<file path="src/rtl/muldiv_sequencer.sv">
// Iterative radix-2 multiply/divide unit for MULT/MULTU/DIV/DIVU.
// Owns HI/LO, stalls the front of the pipeline while busy, and aborts on a MEM branch flush.
module muldiv_sequencer #(
    parameter int XLEN = 32
) (
    input  logic            clk_i,
    input  logic            n_rst_i,
    input  logic            start_i,
    input  logic [1:0]      op_i,
    input  logic [XLEN-1:0] a_i,
    input  logic [XLEN-1:0] b_i,
    input  logic            flush_i,
    output logic            stall_o,
    output logic            busy_o,
    output logic            done_o,
    output logic            div_by_zero_o,
    output logic [XLEN-1:0] hi_o,
    output logic [XLEN-1:0] lo_o
);

    localparam int CW = $clog2(XLEN);

    typedef enum logic [1:0] {
        S_IDLE,
        S_RUN,
        S_FIXUP,
        S_DONE
    } state_t;

    // op[1] selects divide, op[0] selects the unsigned variant
    state_t              state_q, state_d;
    logic [CW-1:0]       cnt_q, cnt_d;
    logic [1:0]          op_q, op_d;
    logic [XLEN-1:0]     opa_q, opa_d;
    logic [XLEN-1:0]     opb_q, opb_d;
    logic                sign_a_q, sign_a_d;
    logic                sign_b_q, sign_b_d;
    logic [2*XLEN-1:0]   acc_q, acc_d;
    logic                dz_q, dz_d;
    logic [XLEN-1:0]     hi_q, hi_d;
    logic [XLEN-1:0]     lo_q, lo_d;

    logic                accept;
    logic                in_neg_a, in_neg_b;
    logic [XLEN-1:0]     in_mag_a, in_mag_b;
    logic [XLEN:0]       mul_sum;
    logic [2*XLEN-1:0]   mul_next;
    logic [XLEN:0]       div_rem_sh;
    logic                div_ge;
    logic [XLEN-1:0]     div_diff;
    logic [2*XLEN-1:0]   div_next;
    logic [XLEN-1:0]     quot, rem, orig_a;

    // Datapath terms shared by the FSM below.
    always_comb begin
        accept   = (state_q == S_IDLE) && start_i && !flush_i;
        in_neg_a = !op_i[0] && a_i[XLEN-1];
        in_neg_b = !op_i[0] && b_i[XLEN-1];
        in_mag_a = in_neg_a ? -a_i : a_i;
        in_mag_b = in_neg_b ? -b_i : b_i;

        // Multiply: {upper product, remaining multiplier bits} shifts right each step.
        mul_sum  = {1'b0, acc_q[2*XLEN-1:XLEN]} + (acc_q[0] ? {1'b0, opa_q} : '0);
        mul_next = {mul_sum, acc_q[XLEN-1:1]};

        // Divide: the partial remainder is always below the divisor, so the shifted
        // value needs one extra bit and the difference fits back into XLEN bits.
        div_rem_sh = acc_q[2*XLEN-1:XLEN-1];
        div_ge     = div_rem_sh >= {1'b0, opb_q};
        div_diff   = div_rem_sh[XLEN-1:0] - opb_q;
        div_next   = {(div_ge ? div_diff : div_rem_sh[XLEN-1:0]), acc_q[XLEN-2:0], div_ge};

        quot   = acc_q[XLEN-1:0];
        rem    = acc_q[2*XLEN-1:XLEN];
        orig_a = sign_a_q ? -opa_q : opa_q;
    end

    always_comb begin
        // NOTE: every next-state signal takes its hold value first so no path infers a latch.
        state_d  = state_q;
        cnt_d    = cnt_q;
        op_d     = op_q;
        opa_d    = opa_q;
        opb_d    = opb_q;
        sign_a_d = sign_a_q;
        sign_b_d = sign_b_q;
        acc_d    = acc_q;
        dz_d     = dz_q;
        hi_d     = hi_q;
        lo_d     = lo_q;

        unique case (state_q)
            S_IDLE: begin
                if (accept) begin
                    op_d     = op_i;
                    opa_d    = in_mag_a;
                    opb_d    = in_mag_b;
                    sign_a_d = in_neg_a;
                    sign_b_d = in_neg_b;
                    dz_d     = 1'b0;
                    cnt_d    = '0;
                    // Multiplier rides in the low half; dividend becomes the quotient seed.
                    acc_d    = {{XLEN{1'b0}}, (op_i[1] ? in_mag_a : in_mag_b)};
                    state_d  = S_RUN;
                end
            end

            S_RUN: begin
                if (flush_i) begin
                    cnt_d   = '0;
                    state_d = S_IDLE;
                end else begin
                    acc_d = op_q[1] ? div_next : mul_next;
                    cnt_d = cnt_q + CW'(1);
                    if (cnt_q == CW'(XLEN - 1)) begin
                        cnt_d   = '0;
                        state_d = S_FIXUP;
                    end
                end
            end

            S_FIXUP: begin
                if (flush_i) begin
                    state_d = S_IDLE;
                end else begin
                    if (!op_q[1]) begin
                        if (sign_a_q ^ sign_b_q) acc_d = -acc_q;
                    end else if (opb_q == '0) begin
                        acc_d = {orig_a, {XLEN{1'b1}}};
                        dz_d  = 1'b1;
                    end else begin
                        acc_d = {(sign_a_q ? -rem : rem),
                                 ((sign_a_q ^ sign_b_q) ? -quot : quot)};
                    end
                    state_d = S_DONE;
                end
            end

            S_DONE: begin
                if (!flush_i) begin
                    hi_d = acc_q[2*XLEN-1:XLEN];
                    lo_d = acc_q[XLEN-1:0];
                end
                state_d = S_IDLE;
            end

            default: state_d = S_IDLE;
        endcase
    end

    always_ff @(posedge clk_i or negedge n_rst_i) begin
        if (!n_rst_i) begin
            state_q  <= S_IDLE;
            cnt_q    <= '0;
            op_q     <= '0;
            opa_q    <= '0;
            opb_q    <= '0;
            sign_a_q <= 1'b0;
            sign_b_q <= 1'b0;
            acc_q    <= '0;
            dz_q     <= 1'b0;
            hi_q     <= '0;
            lo_q     <= '0;
        end else begin
            // NOTE: non-blocking assignments so every flop samples pre-edge values.
            state_q  <= state_d;
            cnt_q    <= cnt_d;
            op_q     <= op_d;
            opa_q    <= opa_d;
            opb_q    <= opb_d;
            sign_a_q <= sign_a_d;
            sign_b_q <= sign_b_d;
            acc_q    <= acc_d;
            dz_q     <= dz_d;
            hi_q     <= hi_d;
            lo_q     <= lo_d;
        end
    end

    // Stall drops in DONE so the instruction leaves EX on that edge and is not re-issued.
    assign stall_o       = accept || (state_q == S_RUN) || (state_q == S_FIXUP);
    assign busy_o        = (state_q != S_IDLE);
    assign done_o        = (state_q == S_DONE);
    assign div_by_zero_o = (state_q == S_DONE) && dz_q;
    assign hi_o          = hi_q;
    assign lo_o          = lo_q;

endmodule

</file>
<file path="config.mk">
export PLATFORM = ihp-sg13g2
export DESIGN_NAME = muldiv_sequencer
export DESIGN_NICKNAME = d
export VERILOG_FILES = /design/src/rtl/muldiv_sequencer.sv
export SDC_FILE = /design/constraint.sdc
export NUM_CORES = 1
export LEC_CHECK = 0
export BUFFER_PORTS_ARGS = -buffer_cell sg13g2_buf_2
export CORE_AREA = 20 20 325 207
export DETAILED_ROUTE_END_ITERATION = 7
export DIE_AREA = 0 0 345 227
export PLACE_DENSITY = 0.79
export SLEW_MARGIN = 20
export SYNTH_ARGS = -nofsm -noshare
export SYNTH_HDL_FRONTEND = slang
export SYNTH_SLANG_ARGS = --single-unit
</file>
<file path="constraint.sdc">
create_clock -name clk_i -period 2.77 [get_ports clk_i]
set_input_delay 0.554 -clock clk_i [delete_from_list [all_inputs] [get_ports clk_i]]
set_output_delay 0.554 -clock clk_i [all_outputs]
set_load 0.05 [all_outputs]
</file>
-- After elaboration in Yosys (flattened, before gate mapping)
Cells that the tools add are included.
- logic and storage cells: 89
- register bits: 204
- bits of input ports: 70
- output and inout bits: 68
- reduce and logical (&&, ||, !) cells: 22
- $add $sub $neg: 9
- eq/ne operators: 13
- magnitude comparators: 1
- muxes and demuxes: 30
- bitwise operators: 2
- operator list (operator ; count):
    64-bit two-way mux ; 7
    32-bit two-way mux ; 8
    64-bit case mux with 3 select lines ; 1
    32-bit negator ; 5
    64-bit negator ; 1
    32-bit by 32-bit adder with 33-bit output ; 1
    33-bit by 32-bit greater-or-equal comparator with 1-bit output ; 1
    32-bit zero test ; 1
    32-bit subtractor ; 1
    5-bit two-way mux ; 3
    6-bit AND reduction ; 2
    2-bit != test (second input constant) ; 5
    5-bit case mux with 2 select lines ; 1
    3-bit != test (second input constant) ; 3
    2-bit two-way mux ; 4
    2-bit case mux with 4 select lines ; 1
    2-bit AND reduction ; 4
    2-bit nonzero test ; 3
    5-bit by 1-bit adder with 5-bit output (second input constant) ; 1
    5-bit equality test (second input constant) ; 1
    1-bit logical AND ; 5
    5-bit AND reduction ; 1
    2-bit equality test (second input constant) ; 2
    1-bit two-way mux ; 4
    9 further kinds ; 11

-- Logic depth before layout (Yosys ltp)
Gate-level depths: netlist (run 1).
- depth in word-level cells: 6
- depth in mapped cells: 21

-- Least setup slack after synthesis (run 1)
No wires, ideal clock.
- path kind: in2reg
- start: input b_i[1]
- end: register acc_q[29]
- slack: 216 ps
- library setup time: 126 ps
- arrival time: 2428 ps
- stages: 16
- path through: buf_8 -> nor4_2 -> nand4_1 -> nor4_2 -> nand4_1 -> nor3_2 -> nand3b_1 -> buf_4 -> or4_1 -> buf_4 -> nand2_2 -> xor2_1 -> or2_1 -> o21ai_1 -> a221oi_1 -> o21ai_1
- word-level cells in the longest chain between the ends: 5
- ends and longest elaborated chain (what ; RTL line ; text):
    from (decl) ; 11 ; input logic [XLEN-1:0] b_i,
    32-bit negator ; 60 ; in_mag_b = in_neg_b ? -b_i : b_i;
    32-bit two-way mux ; 60 ;
    32-bit two-way mux ; 103 ; acc_d = {{XLEN{1'b0}}, (op_i[1] ? in_mag_a : in_mag_b)};
    64-bit two-way mux ; 94 ; if (accept) begin
    64-bit case mux with 3 select lines ; 92 ; unique case (state_q)
    to (signal assigned) ; 160 ; acc_q <= '0;
    to (signal assigned) ; 173 ; acc_q <= acc_d;
    to (decl) ; 38 ; logic [2*XLEN-1:0] acc_q, acc_d;
No other way between the ends. The select of a mux whose other input is x is not followed.
A chain may end at the register's enable or synchronous reset.

-- Worst setup path after layout (run 1)
- start: register acc_q[0]
- end: register acc_q[62]
- word-level cells in the longest chain between the ends: 5
- ends and longest elaborated chain (what ; RTL line):
    64-bit negator / 32-bit two-way mux (equally long branches) ; 127, 63
    64-bit two-way mux / 32-bit by 32-bit adder with 33-bit output (equally long branches) ; 127, 63
    64-bit two-way mux, on equally long branches ; 126, 113
    64-bit two-way mux, on equally long branches ; 123, 109
    64-bit case mux with 3 select lines (*) ; 92
Mark *: on every way between the ends. The rest lies on a longest branch, timed or not. The select of a mux whose other input is x is not followed.

==> metrics, run 1 <==
vias in the first global route=18.7k; CP peak stage delay=0.24 ns; first-pass GRT wire length=approximately 130 mm; Worst Setup Start Kind=register; number of detailed-route iterations in the first pass=5; largest net degree at the start of global routing=9; Yosys warning total=1; Synth area leaders=dfrbpq_1, o21ai_1, mux2_1, xnor2_1, buf_1; Final min period=2.67 ns; Cell Pwr Density=478 nW/um^2; DR vias/cell=7.17; MaxCap Viol Count=0; Synth top cells by count=o21ai_1, buf_1, nand2_1; Worst EP arrival=about 2.8 ns; Hold Crit Start=dz_q; Area after DPL=34400 sq um; total CTS buffers=31; Slowest cell on crit path=or4_1; port bufs=roughly 140; outcome=complete, no violations; maximum root-to-sink buffer count=3; Hold Path Stages=2; Overflow after GRT=0; share of cells above drive strength 1=9.20%; TAP cells=0; Slew headroom=74.5%; final design area excluding fillers=between 30000 and 40000 sq um; Final Hold Viols=0; Hold Buf Count CTS=0; CTS tree=built; GPL Wtd Cong=0.586; crit path cell chain=buf_8 > buf_4 > nand2_2 > xor2_1 > nor4_2 > a221oi_1 > buf_4 > o21ai_1 > buf_4 > a221oi_1 > nand3b_1 > and3_2 > a221oi_1 > nor4_2 > nand3b_1 > or4_1 > nand3_1; LEAKAGE=1410 nW; Via Count=19.4k; WHS Endpoint=dz_q; most frequent cell after synthesis=o21ai_1; critical path required time=2.91 ns; DRT Metal2 WL=37.8 mm; Critical Path Fanout Max=8; post-synth top area share=30.0%; FF-to-FF setup slack=0.1 ns; Pwr Total=between 15 and 20 mW; Metal3 WL post-DR=45.8 mm; register bit total from synthesis=between 200 and 250; Clk pin slew, worst setup/hold paths=0.03 ns; DIE AREA=78300 sq um; RSZ-0062 raised after global routing=yes; Metal4 WL=between 6 and 7 mm; Final setup viols=0; # nets final=2776; cell taking the most area after synthesis=dfrbpq_1; top_reg_cell synth=dfrbpq_1; Tcrit/Tclk final=96.4%; area delta synth->final=8.98%; WHS=0.302 ns; Cells after Synth=roughly 2.5k; Final ANT Viol Nets=0; Max Freq=about 370 MHz; R2R Path End=acc_q[62]; clock root cell=buf_16; # DRC=0; max-fanout violation count=0; Cell Rows=48; DIE HEIGHT=227 um; gr usage total=14.7%; 1st-iter DRT viols=1415; H-tree levels=2; drt wl/cell=33.7 um; diodes inserted=0; Worst setup EP type=register; HP Class=reg2reg; post-synthesis average cell area=13.2 sq um; final wirelength=91.3 mm; max layer used=Metal5; Reg-to-Reg Start=acc_q[0]; post-route clock skew=0.0125 ns; Skew-Pair Late Insertion Delay=0.26 ns; dpl hpwl=74.0 mm; area of the core=55300 sq um; Register-to-Register Path Depth=17; Starting Density=60.0%; Distinct cells, synth=35; Cell Area, Synth=roughly 33000 sq um; I/O pin total=approximately 140; syn_nets=about 2.6k; slew at the pin closest to its max-slew limit=0.639 ns; initial antenna violation count=0; sequential-to-total area share from yosys stat=between 20 and 30%; Setup CP Type=reg2reg; maximum vdd drop=about 12 mV; Die W=345 um; fin. max-slew vios=0; clk sinks=203
cell families (layout without fill, tap and decap cells):
logic type / count (synthesis) / after routing / synth area share, %
muxes: 141 / 141 / 7.71
and+or+nand+nor: 864 / 864 / 22.7
buffers and inverters: 422 / 606 / 9.44
DFF: 203 / 203 / 30.0
xor gates and xnor gates: 241 / 241 / 10.5
AOI/OAI and AO/OA: 652 / 652 / 19.6
cells in the final DEF (no fill, tap or decap), types with 40 or more instances in the layout:
| cell | synthesis | final |
|---|---|---|
| a21oi_1 | 185 | 181 |
| a221oi_1 | 74 | 74 |
| a22oi_1 | 53 | 53 |
| and2_1 | 40 | 40 |
| buf_1 | 306 | 312 |
| buf_2 | 26 | 169 |
| dfrbpq_1 | 203 | 197 |
| inv_1 | 75 | 75 |
| mux2_1 | 141 | 141 |
| nand2_1 | 282 | 281 |
| nand2b_1 | 65 | 65 |
| nand3_1 | 65 | 65 |
| nor2_1 | 152 | 150 |
| nor2b_1 | 47 | 46 |
| nor3_1 | 67 | 67 |
| o21ai_1 | 312 | 312 |
| xnor2_1 | 175 | 175 |
| xor2_1 | 66 | 66 |
metal layers:
metal	vias to the layer above	GRT usage, %
Metal1	9127	-
Metal2	9009	30.5
Metal3	1177	27.4
Metal4	99	0.581
Metal5	-	0.311
cell type report:
class                   instances  area (sq um)
flip-flops and latches        203          9960
fillers                      2799         19100
multi-input cells            1898         20200
clock buffers                  34          1540
inverters                      76           415
repair buffers                496          4090
critical path, delay by kind of cell (launching register included):
kind / cells / cell delay, ns
XOR/XNOR: 1 / 0.18
flip-flops: 1 / 0.20
buffers and inverters: 4 / 0.51
AND/OR/NAND/NOR: 8 / 1.07
AO/OA/AOI/OAI: 4 / 0.59
flip-flops by register name, indices dropped and copies added (netlist names), 2 cells and up:
register	cells
opb_q	32
opa_q	32
cnt_q	5
acc_q	64
lo_o	32
state_q	2
hi_o	32
metrics by stage:
step	setup TNS [ns]	util [%]	instances	setup WS, ns
2_1_floorplan	0	-	2523	0.216
3_3_place_gp	0	62.2	2660	0.0307
3_5_place_dp	-0.355	62.2	2661	-0.153
4_1_cts	0	65.0	2695	0.00415
5_1_grt	-0.0415	65.4	2707	-0.0407
6_report	0	65.4	2707	0.0995
where the power goes:
| group | switching (mW) | internal [mW] |
|---|---|---|
| combinational | 4.95 | 3.14 |
| sequential | 0.991 | 5.47 |
| clock | 0.957 | 1.78 |
what timing repair did:
item | CTS | global route
endpoints found under the hold margin | 0 | 0
endpoints found under the setup margin | 3 | 18
pin swaps | 1 | 18
setup buffers | 0 | 13
cloned | 0 | 0
resized for setup | 3 | 26
worst max path at each step:
stage / from / end / slack (ns) / cells past startpoint
3_3_place_gp: b_i[1] / acc_q[29] / 0.03 / 14
2_1_floorplan: b_i[1] / acc_q[29] / 0.22 / 16
4_1_cts: acc_q[0] / acc_q[62] / 0.004 / 20
3_5_place_dp: acc_q[0] / acc_q[62] / -0.15 / 20
6_report: acc_q[0] / acc_q[62] / 0.1 / 17
5_1_grt: acc_q[0] / acc_q[62] / -0.04 / 18
Power figures use the tool's default switching activity.
==> run 2, diff against run 1 <==
Settings changed: CTS_BUF_LIST set to sg13g2_buf_8.
==> metrics, run 2 (synthesis results as in run 1) <==
# DRC=0; maximum root-to-sink buffer count=3; max-fanout violation count=0; outcome=complete, no violations; drt wl/cell=33.6 um; vias in the first global route=18.7k; Final min period=2.73 ns; Area after DPL=34400 sq um; crit path cell chain=buf_8 > buf_8 > buf_8 > buf_8 > buf_4 > buf_1 > nand3_1 > nand3b_1 > buf_1 > or3_1 > o21ai_1 > buf_4 > a221oi_1 > nand3b_1 > buf_1 > nand3_1 > o21ai_1 > buf_1 > o21ai_1 > nand3b_1 > or4_1 > nand3_1; DIE HEIGHT=227 um; Via Count=19.3k; most frequent cells in the layout=buf_1, o21ai_1, nand2_1, dfrbpq_1, a21oi_1; fillers=2892; commonest non-fill, non-tap cell in the layout=buf_1; Pwr Total=between 15 and 20 mW; area delta synth->final=6.84%; GPL Wtd Cong=0.586; Skew-Pair Late Insertion Delay=0.30 ns; final wirelength=approximately 91 mm; Cell Rows=48; clk sinks=203; Slew headroom=74.7%; first-pass GRT wire length=~130 mm; max reg flops=64; Setup TNS=0 ns; final design area excluding fillers=35400 sq um; HP Class=reg2reg; Tcrit/Tclk final=a little under 100%; FF-to-FF setup slack=0.04 ns; Final ANT Viol Nets=0; LEAKAGE=1430 nW; total CTS buffers=31; 1st-iter DRT viols=1497; Hold Path Stages=2; Overflow after GRT=0; Top Family by Delay on Critical Path=buffers and inverters; WHS Endpoint=sign_b_q; largest net degree at the start of global routing=9; CTS tree=built; slew at the pin closest to its max-slew limit=~0.63 ns; initial antenna violation count=0; # nets final=around 2.8k; Register-to-Register Path Depth=22; Worst setup EP type=register; Die W=345 um; Reg-to-Reg Start=acc_q[0]; dpl hpwl=74.0 mm; R2R Path End=acc_q[62]; Worst Setup Start Kind=register; share of cells above drive strength 1=9.22%; DR vias/cell=7.12; Cell Pwr Density=459 nW/um^2; MaxCap Viol Count=0; pre-CTS setup slack=-0.153 ns; Max Freq=366 MHz; Final setup viols=0; Hold Crit Start=sign_b_q; post-route clock skew=0.0321 ns; Critical Path Fanout Max=8; critical path required time=2.95 ns; worst path buffer plus inverter count=10; final core occ=64.1%; fin. max-slew vios=0; H-tree levels=2; Hold Buf Count CTS=0; maximum vdd drop=11.1 mV; area of the core=55300 sq um; DIE AREA=~78000 sq um; Biggest register=acc_q; final setup margin=0.0411 ns; Setup CP Type=reg2reg; Worst EP arrival=2.91 ns; number of detailed-route iterations in the first pass=5; TAP cells=0; Clk pin slew, worst setup/hold paths=about 0.040 ns; I/O pin total=138; CP Launch Point=acc_q[0]; gr usage total=~15%; clock root cell=buf_8; CP peak stage delay=between 0.2 and 0.25 ns; Final Hold Viols=0; Starting Density=60.0%; port bufs=between 100 and 150; Slowest cell on crit path=or4_1; diodes inserted=0
[run 2: worst max path at each step]
stage	to	cells after the start
after floorplan	acc_q[29]	16
after global placement	acc_q[29]	14
after detailed placement	acc_q[62]	20
after CTS	acc_q[62]	20
after global routing	acc_q[62]	21
final	acc_q[62]	22
[run 2: where the power goes]
group / switching [mW] / total, mW / internal (mW)
sequential: 0.988 / 6.45 / 5.46
combinational: 4.94 / 8.09 / 3.15
clock: 0.826 / 1.71 / 0.883
[run 2: repair_timing]
action | in CTS | in global routing
resized for setup | 3 | 28
setup buffers | 0 | 15
pin swaps | 1 | 16
setup endpoints to repair | 4 | 17
[run 2: metal layers]
layer | part of all wire, % | wire length (um) | GRT usage (%) | vias up
Metal4 | 7.2 | 6540 | 0.640 | 76
Metal3 | 51 | 46200 | 27.5 | 1099
Metal2 | 41 | 37400 | 30.3 | 9007
Metal1 | - | - | - | 9129
Metal5 | 0.90 | 823 | 0.219 | -
[run 2: area by class of cell]
cell class	instances	area [sq um]	area share, %
Multi-Input combinational cell	1898	20200	56.9
Inverter	76	415	1.17
Sequential cell	203	9960	28.1
Timing Repair Buffer	499	4120	11.6
Clock inverter	2	16.3	0.0461
Clock buffer	33	778	2.20
[run 2: metrics by stage]
stage	std cells	hold slack (ns)
after CTS	2696	0.299
after detailed placement	2661	0.288
after global routing	2711	0.322
final	2711	0.306
after global placement	2660	0.282
after floorplan	2523	0.261
[run 2: worst reg2reg max path: cells and delay by family, from the launching register on]
kind	cells	stage delay [ns]
flip-flops	1	0.21
AO/OA/AOI/OAI	4	0.40
AND/OR/NAND/NOR	8	1.00
buffers and inverters	10	1.01
==> run 3, diff against run 2 <==
Clock period 2.77 ns to 3.1 ns, I/O delays scaled along.
==> metrics, run 3 (synthesis results as in run 1) <==
Pwr Total=14.2 mW; dpl cells=approximately 2.6k; largest net degree at the start of global routing=9; maximum vdd drop=23.3 mV; number of detailed-route iterations in the first pass=5; Final min period=3.03 ns; CP peak stage delay=0.40 ns; Critical Path Fanout Max=6; I/O pin total=138; HP Class=reg2reg; diodes inserted=0; clock root cell=buf_8; RSZ-0062 raised after global routing=no; Cell Pwr Density=between 400 and 500 nW/um^2; MaxCap Viol Count=0; Clk pin slew, worst setup/hold paths=0.03 ns; postcts setup bufs=0; Setup CP Type=in2reg; DIE AREA=about 78000 sq um; port bufs=137; fin. max-slew vios=0; maximum root-to-sink buffer count=3; Final ANT Viol Nets=0; post-route clock skew=0.0234 ns; GPL Wtd Cong=~0.57; share of cells above drive strength 1=7.83%; dpl hpwl=roughly 72 mm; Slew headroom=~73%; worst path buffer plus inverter count=1; Overflow after GRT=0; Max Freq=330 MHz; outcome=complete, no violations; # DRC=0; vias in the first global route=~19k; fillers=2938; final core occ=63.0%; LEAKAGE=1460 nW; max reg flops=64; TAP cells=0; post-CTS resize count=0; drt wl/cell=roughly 33 um; crit path cell chain=buf_2 > nor4_2 > nand4_1 > nor4_2 > nand3_1 > nor4_2 > nand3b_1 > nor3_2 > nand2b_1 > nand2_1 > xor2_1 > o21ai_1 > a221oi_1 > o21ai_1; Setup TNS=0 ns; Biggest register=acc_q; Final Hold Viols=0; critical path required time=~3.3 ns; max-fanout violation count=0; Slowest cell on crit path=nand3_1; Final setup viols=0; Hold Buf Count CTS=0; CP most frequent cell=nor4_2; DIE HEIGHT=227 um; 1st-iter DRT viols=1525; Worst setup EP type=register; # nets final=between 2k and 3k; Via Count=about 19k; WHS=about 0.30 ns; Starting Density=60.0%; slew at the pin closest to its max-slew limit=0.682 ns; DR vias/cell=a little over 7; final wirelength=approximately 89 mm; most frequent cells in the layout=o21ai_1, buf_1, nand2_1, dfrbpq_1, a21oi_1; Worst Setup Start Kind=primary input; H-tree levels=2; Worst EP arrival=3.19 ns; Skew-Pair Late Insertion Delay=0.30 ns; Top Family by Delay on Critical Path=simple AND/OR/NAND/NOR gates; CTS tree=built; gr usage total=14.4%; initial antenna violation count=0; Die W=345 um; first-pass GRT wire length=133 mm; area delta synth->final=4.98%; Cell Rows=48; clk sinks=203; commonest non-fill, non-tap cell in the layout=o21ai_1; total CTS buffers=31; Final Non-Filler Cells=2657; Tcrit/Tclk final=97.6%; area of the core=55300 sq um
## run 3: worst paths after layout
check | startpoint | to | slack [ns] | depth (start not counted)
worst max-delay path | a_i[0] | acc_q[29] | 0.07 | 14
worst min-delay path | cnt_q[4] | cnt_q[4] | 0.30 | 1
worst max register to register | acc_q[33] | acc_q[39] | 0.22 | 16
worst min register to register | cnt_q[4] | cnt_q[4] | 0.30 | 1
max in group asynchronous | n_rst_i | acc_q[17] | 1.63 | 4
min in group asynchronous | n_rst_i | acc_q[36] | 0.78 | 2
## run 3: layer usage
layer   up-vias  track usage [%]  routed length (um)
Metal2     8797             29.6               36100
Metal4       79            0.526                6330
Metal1     9031                -                   -
Metal5        -            0.145                 898
Metal3     1113             27.2               45300
## run 3: stage by stage
| stage | instance area, sq um | setup slack [ns] |
|---|---|---|
| after floorplan | 33200 | 0.480 |
| after global placement | 34000 | 0.112 |
| after detailed placement | 34000 | -0.0838 |
| after CTS | 34800 | 0.202 |
| after global routing | 34800 | 0.00180 |
| final | 34800 | 0.0729 |
## run 3: layout make-up
type | instances | area, sq um | area share [%]
inverters | 76 | 415 | 1.19
clock buffers | 33 | 778 | 2.23
multi-input cells | 1898 | 20100 | 57.7
clock inverters | 1 | 10.9 | 0.0313
flip-flops and latches | 203 | 9950 | 28.6
repair buffers | 446 | 3570 | 10.3
## run 3: report_power, final
part	switching (mW)	total (mW)	internal (mW)
clock network	0.727	1.52	0.788
registers	0.893	5.77	4.88
logic	4.27	6.91	2.64
total	5.89	14.2	8.31
